[config.mk]
export PLATFORM = asap7
export DESIGN_NAME = ll_fifo_scheduler
export DESIGN_NICKNAME = d
export VERILOG_FILES = /design/src/rtl/ll_fifo_scheduler.sv
export SDC_FILE = /design/constraint.sdc
export NUM_CORES = 1
export LEC_CHECK = 0
export BUFFER_PORTS_ARGS = -buffer_cell BUFx2_ASAP7_75t_R
export CORE_MARGIN = 1
export CORE_UTILIZATION = 42
export CORNER = TC
export DETAILED_ROUTE_END_ITERATION = 16
export PLACE_DENSITY = 0.77
export SETUP_SLACK_MARGIN = 20.0
export SYNTH_ARGS = -nofsm -noshare
export SYNTH_HDL_FRONTEND = slang
export SYNTH_SLANG_ARGS = --single-unit
[constraint.sdc]
# times in ps, capacitances in fF
create_clock -name clk_i -period 270 [get_ports clk_i]
set_input_delay 27 -clock clk_i [delete_from_list [all_inputs] [get_ports clk_i]]
set_output_delay 27 -clock clk_i [all_outputs]
set_load 3 [all_outputs]
[src/rtl/ll_fifo_scheduler.sv]
// ll_fifo_scheduler
// Front end for a shared linked-list FIFO holding NUM_FIFOS virtual queues in
// DEPTH shared entries. NUM_FIFOS valid/ready producers are granted the single
// push port in round-robin order. Each queue is capped at QUOTA entries.
// Pops are scheduled round-robin across non-empty queues into a registered
// valid/ready output stage.
//
// Ports
//   clk_i, rst_i       clock, asynchronous active-high reset
//   in_valid_i/in_data_i/in_ready_o   producer side, in_ready_o is one-hot
//   ll_push_o/ll_push_sel_o/ll_data_in_o   push port of the linked-list FIFO
//   ll_pop_o/ll_pop_sel_o              pop port of the linked-list FIFO
//   ll_full_i, ll_empty_i, ll_data_out_i   status and head data from the FIFO
//   out_valid_o/out_data_o/out_sel_o/out_ready_i   registered consumer side
//   occ_o              per-queue occupancy, queue i at [i*CNT_WIDTH +: CNT_WIDTH]
module ll_fifo_scheduler #(
  parameter int WIDTH     = 8,
  parameter int DEPTH     = 4,
  parameter int NUM_FIFOS = 2,
  parameter int QUOTA     = 3,
  parameter int SEL_WIDTH = $clog2(NUM_FIFOS),
  parameter int CNT_WIDTH = $clog2(DEPTH + 1)
) (
  input  logic                           clk_i,
  input  logic                           rst_i,
  input  logic [NUM_FIFOS-1:0]           in_valid_i,
  input  logic [NUM_FIFOS*WIDTH-1:0]     in_data_i,
  output logic [NUM_FIFOS-1:0]           in_ready_o,
  output logic                           ll_push_o,
  output logic [SEL_WIDTH-1:0]           ll_push_sel_o,
  output logic [WIDTH-1:0]               ll_data_in_o,
  output logic                           ll_pop_o,
  output logic [SEL_WIDTH-1:0]           ll_pop_sel_o,
  input  logic                           ll_full_i,
  input  logic [NUM_FIFOS-1:0]           ll_empty_i,
  input  logic [WIDTH-1:0]               ll_data_out_i,
  output logic                           out_valid_o,
  output logic [WIDTH-1:0]               out_data_o,
  output logic [SEL_WIDTH-1:0]           out_sel_o,
  input  logic                           out_ready_i,
  output logic [NUM_FIFOS*CNT_WIDTH-1:0] occ_o
);

  localparam int SW1 = SEL_WIDTH + 1;
  localparam logic [SEL_WIDTH-1:0] LAST_SEL = SEL_WIDTH'(NUM_FIFOS - 1);
  localparam logic [CNT_WIDTH-1:0] QUOTA_C  = CNT_WIDTH'(QUOTA);

  logic [SEL_WIDTH-1:0] push_ptr_q, push_ptr_d;
  logic [SEL_WIDTH-1:0] pop_ptr_q, pop_ptr_d;
  logic                 out_valid_q, out_valid_d;
  logic [WIDTH-1:0]     out_data_q, out_data_d;
  logic [SEL_WIDTH-1:0] out_sel_q, out_sel_d;
  logic [CNT_WIDTH-1:0] occ_q [NUM_FIFOS];
  logic [CNT_WIDTH-1:0] occ_d [NUM_FIFOS];

  logic [NUM_FIFOS-1:0] eligible;
  logic [WIDTH-1:0]     in_data_arr [NUM_FIFOS];
  logic                 push_found, pop_found, pop_fire;
  logic [SEL_WIDTH-1:0] push_idx, pop_idx;

  // First requester at or after ptr, wrapping at NUM_FIFOS so unused select
  // codes are never produced. Returns {found, index}.
  function automatic logic [SEL_WIDTH:0] rr_pick(input logic [SEL_WIDTH-1:0] ptr,
                                                 input logic [NUM_FIFOS-1:0] req);
    logic [SEL_WIDTH:0]   cand;
    logic                 found;
    logic [SEL_WIDTH-1:0] sel;
    found = 1'b0;
    sel   = ptr;
    for (int k = 0; k < NUM_FIFOS; k++) begin
      cand = {1'b0, ptr} + SW1'(k);
      if (cand >= SW1'(NUM_FIFOS)) cand = cand - SW1'(NUM_FIFOS);
      if (!found && req[cand[SEL_WIDTH-1:0]]) begin
        found = 1'b1;
        sel   = cand[SEL_WIDTH-1:0];
      end
    end
    return {found, sel};
  endfunction

  function automatic logic [SEL_WIDTH-1:0] next_sel(input logic [SEL_WIDTH-1:0] s);
    return (s == LAST_SEL) ? '0 : s + 1'b1;
  endfunction

  // Eligibility uses registered occupancy only, so a same-cycle pop never
  // frees room for the push in that cycle.
  for (genvar g = 0; g < NUM_FIFOS; g++) begin : g_queue
    assign eligible[g]    = in_valid_i[g] & ~ll_full_i & (occ_q[g] < QUOTA_C);
    assign in_data_arr[g] = in_data_i[g*WIDTH +: WIDTH];
    assign occ_o[g*CNT_WIDTH +: CNT_WIDTH] = occ_q[g];
  end

  always_comb begin
    {push_found, push_idx} = rr_pick(push_ptr_q, eligible);
    {pop_found, pop_idx}   = rr_pick(pop_ptr_q, ~ll_empty_i);
  end

  assign pop_fire = pop_found & (~out_valid_q | out_ready_i);

  // Handshakes are held low during reset; the FIFO status inputs may still
  // show stale contents until the FIFO itself has been cleared.
  always_comb begin
    in_ready_o    = '0;
    ll_push_o     = 1'b0;
    ll_pop_o      = 1'b0;
    ll_push_sel_o = push_idx;
    ll_data_in_o  = in_data_arr[push_idx];
    ll_pop_sel_o  = pop_idx;
    if (!rst_i) begin
      if (push_found) begin
        in_ready_o[push_idx] = 1'b1;
        ll_push_o            = 1'b1;
      end
      ll_pop_o = pop_fire;
    end
  end

  always_comb begin
    logic push_hit;
    logic pop_hit;
    push_hit    = 1'b0;
    pop_hit     = 1'b0;
    push_ptr_d  = push_ptr_q;
    pop_ptr_d   = pop_ptr_q;
    out_valid_d = out_valid_q;
    out_data_d  = out_data_q;
    out_sel_d   = out_sel_q;

    if (push_found) push_ptr_d = next_sel(push_idx);

    if (pop_fire) begin
      out_valid_d = 1'b1;
      out_data_d  = ll_data_out_i;
      out_sel_d   = pop_idx;
      pop_ptr_d   = next_sel(pop_idx);
    end else if (out_valid_q && out_ready_i) begin
      out_valid_d = 1'b0;
    end

    for (int i = 0; i < NUM_FIFOS; i++) begin
      push_hit = push_found && (push_idx == SEL_WIDTH'(i));
      pop_hit  = pop_fire && (pop_idx == SEL_WIDTH'(i));
      occ_d[i] = occ_q[i];
      if (push_hit && !pop_hit)      occ_d[i] = occ_q[i] + 1'b1;
      else if (!push_hit && pop_hit) occ_d[i] = occ_q[i] - 1'b1;
    end
  end

  always_ff @(posedge clk_i or posedge rst_i) begin
    if (rst_i) begin
      push_ptr_q  <= '0;
      pop_ptr_q   <= '0;
      out_valid_q <= 1'b0;
      out_data_q  <= '0;
      out_sel_q   <= '0;
      for (int i = 0; i < NUM_FIFOS; i++) occ_q[i] <= '0;
    end else begin
      push_ptr_q  <= push_ptr_d;
      pop_ptr_q   <= pop_ptr_d;
      out_valid_q <= out_valid_d;
      out_data_q  <= out_data_d;
      out_sel_q   <= out_sel_d;
      for (int i = 0; i < NUM_FIFOS; i++) occ_q[i] <= occ_d[i];
    end
  end

  assign out_valid_o = out_valid_q;
  assign out_data_o  = out_data_q;
  assign out_sel_o   = out_sel_q;

endmodule

Word-level counts from Yosys, hierarchy flattened
Index checks and enable logic that the tools add are counted.

$add $sub $neg: 12. Multiply operators: 0. Div/mod/pow operators: 0. Magnitude comparators: 13. Equality and inequality tests: 0. Shift-type cells: 0. Mux-type cells: 38. Bitwise operators: 12. Reduce and logical (&&, ||, !) cells: 21.

Operator list (number): $mux W1 (28); $mux W8 (3); $logic_and A1 B1 Y1 (12); $mux W3 (4); $lt A1 B2 Y1 const B (5); $add A3 B1 Y3 const B (2); $ge A2 B2 Y1 const B (3); $logic_not A1 Y1 (6); $lt A3 B2 Y1 const B (2); $reduce_bool A2 Y1 (3); $sub A3 B1 Y3 const B (2); $and A1 B1 Y1 (5); $add A1 B1 Y2 const B (2); $ge A1 B2 Y1 const B (2); $mux W2 (2); $not A1 Y1 (4); $sub A1 B1 Y1 const B (4); $add A1 B1 Y1 const B (2); $not A1 Y2 (1); $not A2 Y2 (1); $demux W1 S1 (1); $ge A1 B1 Y1 const B (1); $or A1 B1 Y1 (1).

Register bits: 18. Bits in latches: 0. Bits in writable memories: 0. Bits in read-only memories: 0. Input bits: 32. Output and inout bits: 30. Word-level logic and storage cells: 103. Memories: 0.

Logic depth before layout (Yosys ltp)
Word-level depth: 15. Mapped depth: 6.

Worst setup path before layout
Ideal clock, no wire load.

Path type: register to output. From: register occ_q (netlist bit occ_o[3]). To: output ll_data_in_o[0]. Arrival time: 246.0 ps. Required time: 243.0 ps. Setup slack: -3.0 ps. Cell stages (with the launch flop): 7. Buffers on the path: 1. Cells stage by stage: DFFASRHQNx1 -> NOR2x1 -> OR4x1 -> BUFx6f -> MAJx2 -> INVx4 -> OA21x2.

Longest elaborated chain between the ends: 12. Elaborated cells on any way between the ends: 15. Those cells by class: order compare: 1; mux: 10; bitwise: 2; reduce/logical: 2.

RTL lines: start: declaration (line 53) `logic [CNT_WIDTH-1:0] occ_q [NUM_FIFOS];`; $lt A3 B2 Y1 * (line 88) `assign eligible[g] = in_valid_i[g] & ~ll_full_i & (occ_q[g] < QUOTA_C);`; $and A1 B1 Y1 * (line 88); $mux W1 (implied by the code) (2 in series) (line 73) `if (!found && req[cand[SEL_WIDTH-1:0]]) begin`; $mux W1 (line 73); $logic_not A1 Y1 (line 73); $logic_and A1 B1 Y1 (line 73); $mux W1 * (line 73); via ll_push_sel_o (line 30) `output logic [SEL_WIDTH-1:0] ll_push_sel_o,`; $not A1 Y2 (implied by the code) * (line 107) `ll_data_in_o = in_data_arr[push_idx];`; $mux W8 (implied by the code) * (3 in series) (line 107); end: declaration (line 31) `output logic [WIDTH-1:0] ll_data_in_o,`.

Mark *: on every way through the listed nets, which the timed path passes. The rest lies on a longest branch. The select of a mux whose other input is x is not followed.

Worst setup path in the final report
From: register occ_q (netlist bit occ_o[3]). To: output ll_data_in_o[2].

Longest elaborated chain between the ends: 12. Elaborated cells on any way between the ends: 15. Those cells by class: order compare: 1; mux: 10; bitwise: 2; reduce/logical: 2.

RTL lines (line): $lt A3 B2 Y1 * (88); $and A1 B1 Y1 * (88); $mux W1 (implied by the code) (2 in series) (73); $mux W1 (73); $logic_not A1 Y1 (73); $logic_and A1 B1 Y1 (73); $mux W1 * (73); $not A1 Y2 (implied by the code) * (107); $mux W8 (implied by the code) * (3 in series) (107).

Every way passes the cells marked *; elsewhere a longest branch is shown, timed or not. The select of a mux whose other input is x is not followed.

==> impl_metrics.py <==
metrics = {
    "run_status": {
        "status": "finished, violations left",
        "violations": "setup timing",
    },
    "clock_tree": {
        "clk_pin_slew_ps": 31,
        "cts_sinks": 18,
        "htreeDepth": 1,
        "cts_tree": "done",
        "clock_latency_ps": 46,
        "clk_path_buf_depth": 2,
        "cts-root-buf": "BUFx2",
        "cts_buffers": 3,
    },
    "routing": {
        "vias_per_cell": 5.39,
        "via_count": 1445,
        "wl_m3_um": 203,
        "routedWlPerCell_um": 1.53,
        "drtIter0Drc": 21,
        "wl_m4_um": 37,
        "route.detailed.drc": 0,
        "finalWirelength_um": 411,
        "top_layer": "M5",
        "antenna_left": 0,
        "dr.pass1.iters": 2,
        "m2Wirelength_um": 144,
    },
    "die": {
        "io_pins": 62,
        "core_area_um2": 35.9,
        "dieWidth_um": 8.12,
        "rows": 22,
        "die_area_um2": 66.0,
        "start_util_pct": 43.8,
        "die_h_um": 8.12,
    },
    "placement": {
        "io_buffers": 61,
        "place_congestion": 0.542,
        "dpl_worst_slack_ps": 8.02,
        "hpwl_um": 297,
    },
    "timing": {
        "skew_ps": 3.87,
        "hold_viol_final": 0,
        "timing.slew.headroom_pct": 82.1,
        "fmax_mhz": 3240,
        "setup_viol": 16,
        "rsz0062_at_grt": "yes",
        "fin_ws_ps": -39.0,
        "finalMaxSlewViolations": 0,
        "post-route-min-period_ps": 309,
        "hold_ws_ps": 3.23,
        "tns_ps": -427,
        "fin_crit_sh_pct": 114,
        "worst_pin_slew_ps": 57.4,
    },
    "pwr": {
        "clkPwrFrac_pct": 10.2,
        "p_comb_share_pct": 64.3,
        "power.internal_uw": 300,
        "pwr_density_cell_mw_per_mm2": 18900,
        "p_switching_uw": 181,
        "switching_share_pct": 37.7,
        "finalPower_uw": 481,
        "ir_drop_mv": 5.87,
        "power_frac_seq_pct": 25.5,
        "leakage_uw": 0.0205,
    },
    "cells_and_area": {
        "antenna_cells": 0,
        "area.growth.synth_to_final_pct": 61.9,
        "fin_nets": 257,
        "drive_above_1_share_pct": 61.2,
    },
    "yosys": {
        "yosysSeqAreaShare_pct": 43.3,
        "synthCells": 118,
        "synth.largest_area_cell": "DFFASRHQNx1",
        "synth_top_area_share_pct": 43.3,
        "yosys_warnings": 1,
        "ys_seq_elements": 18,
        "syn-cell-area_um2": 15.7,
        "synth_async_sr_flop_share_pct": 100,
        "synth.area.top_cells": "DFFASRHQNx1 43%, OA21x2 11%, INVx1 7.2%",
        "ys.flop_type": "DFFASRHQNx1",
        "synth.distinct_cells": 23,
        "synth.avg_cell_area_um2": 0.133,
    },
    "worst_setup_path": {
        "worstPathMaxFanout": 4,
        "critical_path_required_ps": 243,
        "path_class": "reg2out",
        "cp_top_family": "simple AND/OR/NAND/NOR gates",
        "cp-startpoint": "occ_o[3]",
        "timing.rr.start": "occ_o[3]",
        "crit_chain": "NOR2x1 -> OR4x1 -> MAJx2 -> OR2x2 -> OA21x2 -> BUFx6f",
        "slowest_delay_ps": 69,
        "path_depth": 6,
        "critical_path_buf_inv_count": 1,
        "slowest_stage": "DFFASRHQNx1",
        "start_kind": "register",
        "arrival_ps": 282,
        "rr_worst_depth": 8,
        "cp-end-kind": "output pin",
    },
    "global_routing": {
        "grt_pass1_vias": 1475,
        "grt_first_pass_wirelength_um": 677,
        "grt_max_degree": 18,
        "overflow": 0,
        "grtUsageTotal_pct": 7.82,
    },
    "run": {
        "drv_cap": 0,
    },
    "hold_path": {
        "hp-class": "in2async",
    },
}
[layer usage]
metal  vias to the layer above  global-route usage [%]
M7                           -                       0
M2                         748                    16.4
M6                           0                       0
M4                          29                    2.56
M5                           0                    3.74
M3                         105                    15.6
M1                         563                       -
[state kept, by name, indices dropped and copies added, names as in the netlist]
signal	flops
push_ptr_q	1
out_sel_o	1
occ_o	6
out_data_o	8
pop_ptr_q	1
out_valid_o	1
[power by group through the flow]
stage / clock (uW) / combinational, uW / sequential (uW)
2_1_floorplan: 0 / 169 / 131
6_report: 49.2 / 309 / 123
3_5_place_dp: 0 / 260 / 124
3_3_place_gp: 0 / 256 / 123
5_1_grt: 51.4 / 322 / 123
4_1_cts: 48.7 / 303 / 122
[worst min-delay path: cells and delay by family]
family	cells	cell delay, ps
buffers and inverters	3	56
[final cells by class]
| class | instances | area, um^2 |
|---|---|---|
| Multi-Input combinational cell | 71 | 7.60 |
| Timing Repair Buffer | 86 | 7.36 |
| Tie cell | 18 | 0.787 |
| Sequential cell | 18 | 6.82 |
| Clock buffer | 4 | 0.394 |
| Fill cell | 183 | 10.4 |
| Inverter | 27 | 1.24 |
| Tap cell | 44 | 1.28 |
[logic make-up after synthesis]
family	after synthesis	share of synthesized area, %
simple gates	32	18.3
buf+inv	29	9.17
compound gates	28	18.9
flops	18	43.3
xor+xnor	8	8.33
fa+ha+maj	2	1.67
other cells	1	0.278
[layout by cell type, fill, tap and decap left out, types with 3 or more instances in the layout]
master	instances
BUFx2	62
BUFx3	15
BUFx6f	12
DFFASRHQNx1	18
INVx1	25
MAJx2	3
NAND2x1	8
NOR2x1	5
OA211x2	4
OA21x2	17
OR2x2	11
TIEHIx1	18
XNOR2x2	6
[repair_timing]
action / in CTS / in global routing
pin swaps: 13 / 9
gates resized for setup: 22 / 3
setup buffers: 6 / 2
cloned: 1 / 0
hold endpoints to repair: 10 / 0
hold buffers: 9 / 0
endpoints found under the setup margin: 14 / 18
[worst paths after layout]
| kind | to | slack (ps) |
|---|---|---|
| min | push_ptr_q | 3 |
| min reg2reg | out_sel_o | 59 |
| max in group asynchronous | occ_o[2] | 204 |
| min in group clk_i | out_valid_o | 9 |
| max reg2reg | occ_o[1] | -15 |
| max | ll_data_in_o[2] | -39 |
[cell usage after synthesis (2+ instances only)]
| library cell | count |
|---|---|
| MAJx2 | 2 |
| NAND2x1 | 8 |
| AO21x1 | 2 |
| OA211x2 | 4 |
| AND2x2 | 2 |
| INVx1 | 26 |
| DFFASRHQNx1 | 18 |
| XNOR2x2 | 6 |
| NOR2x1 | 5 |
| AND4x1 | 3 |
| OA21x2 | 17 |
| OAI21x1 | 2 |
| OR2x2 | 11 |
| XNOR2x1 | 2 |
| AOI21x1 | 2 |
[per-stage QoR]
stage	std cells	instance area, um^2	util [%]
6_report	268	25.5	70.9
5_1_grt	268	25.5	70.9
4_1_cts	267	25.2	70.2
3_5_place_dp	247	22.8	63.5
3_3_place_gp	247	22.8	63.5
2_1_floorplan	135	16.5	-
(Power assumes the default switching activity.)
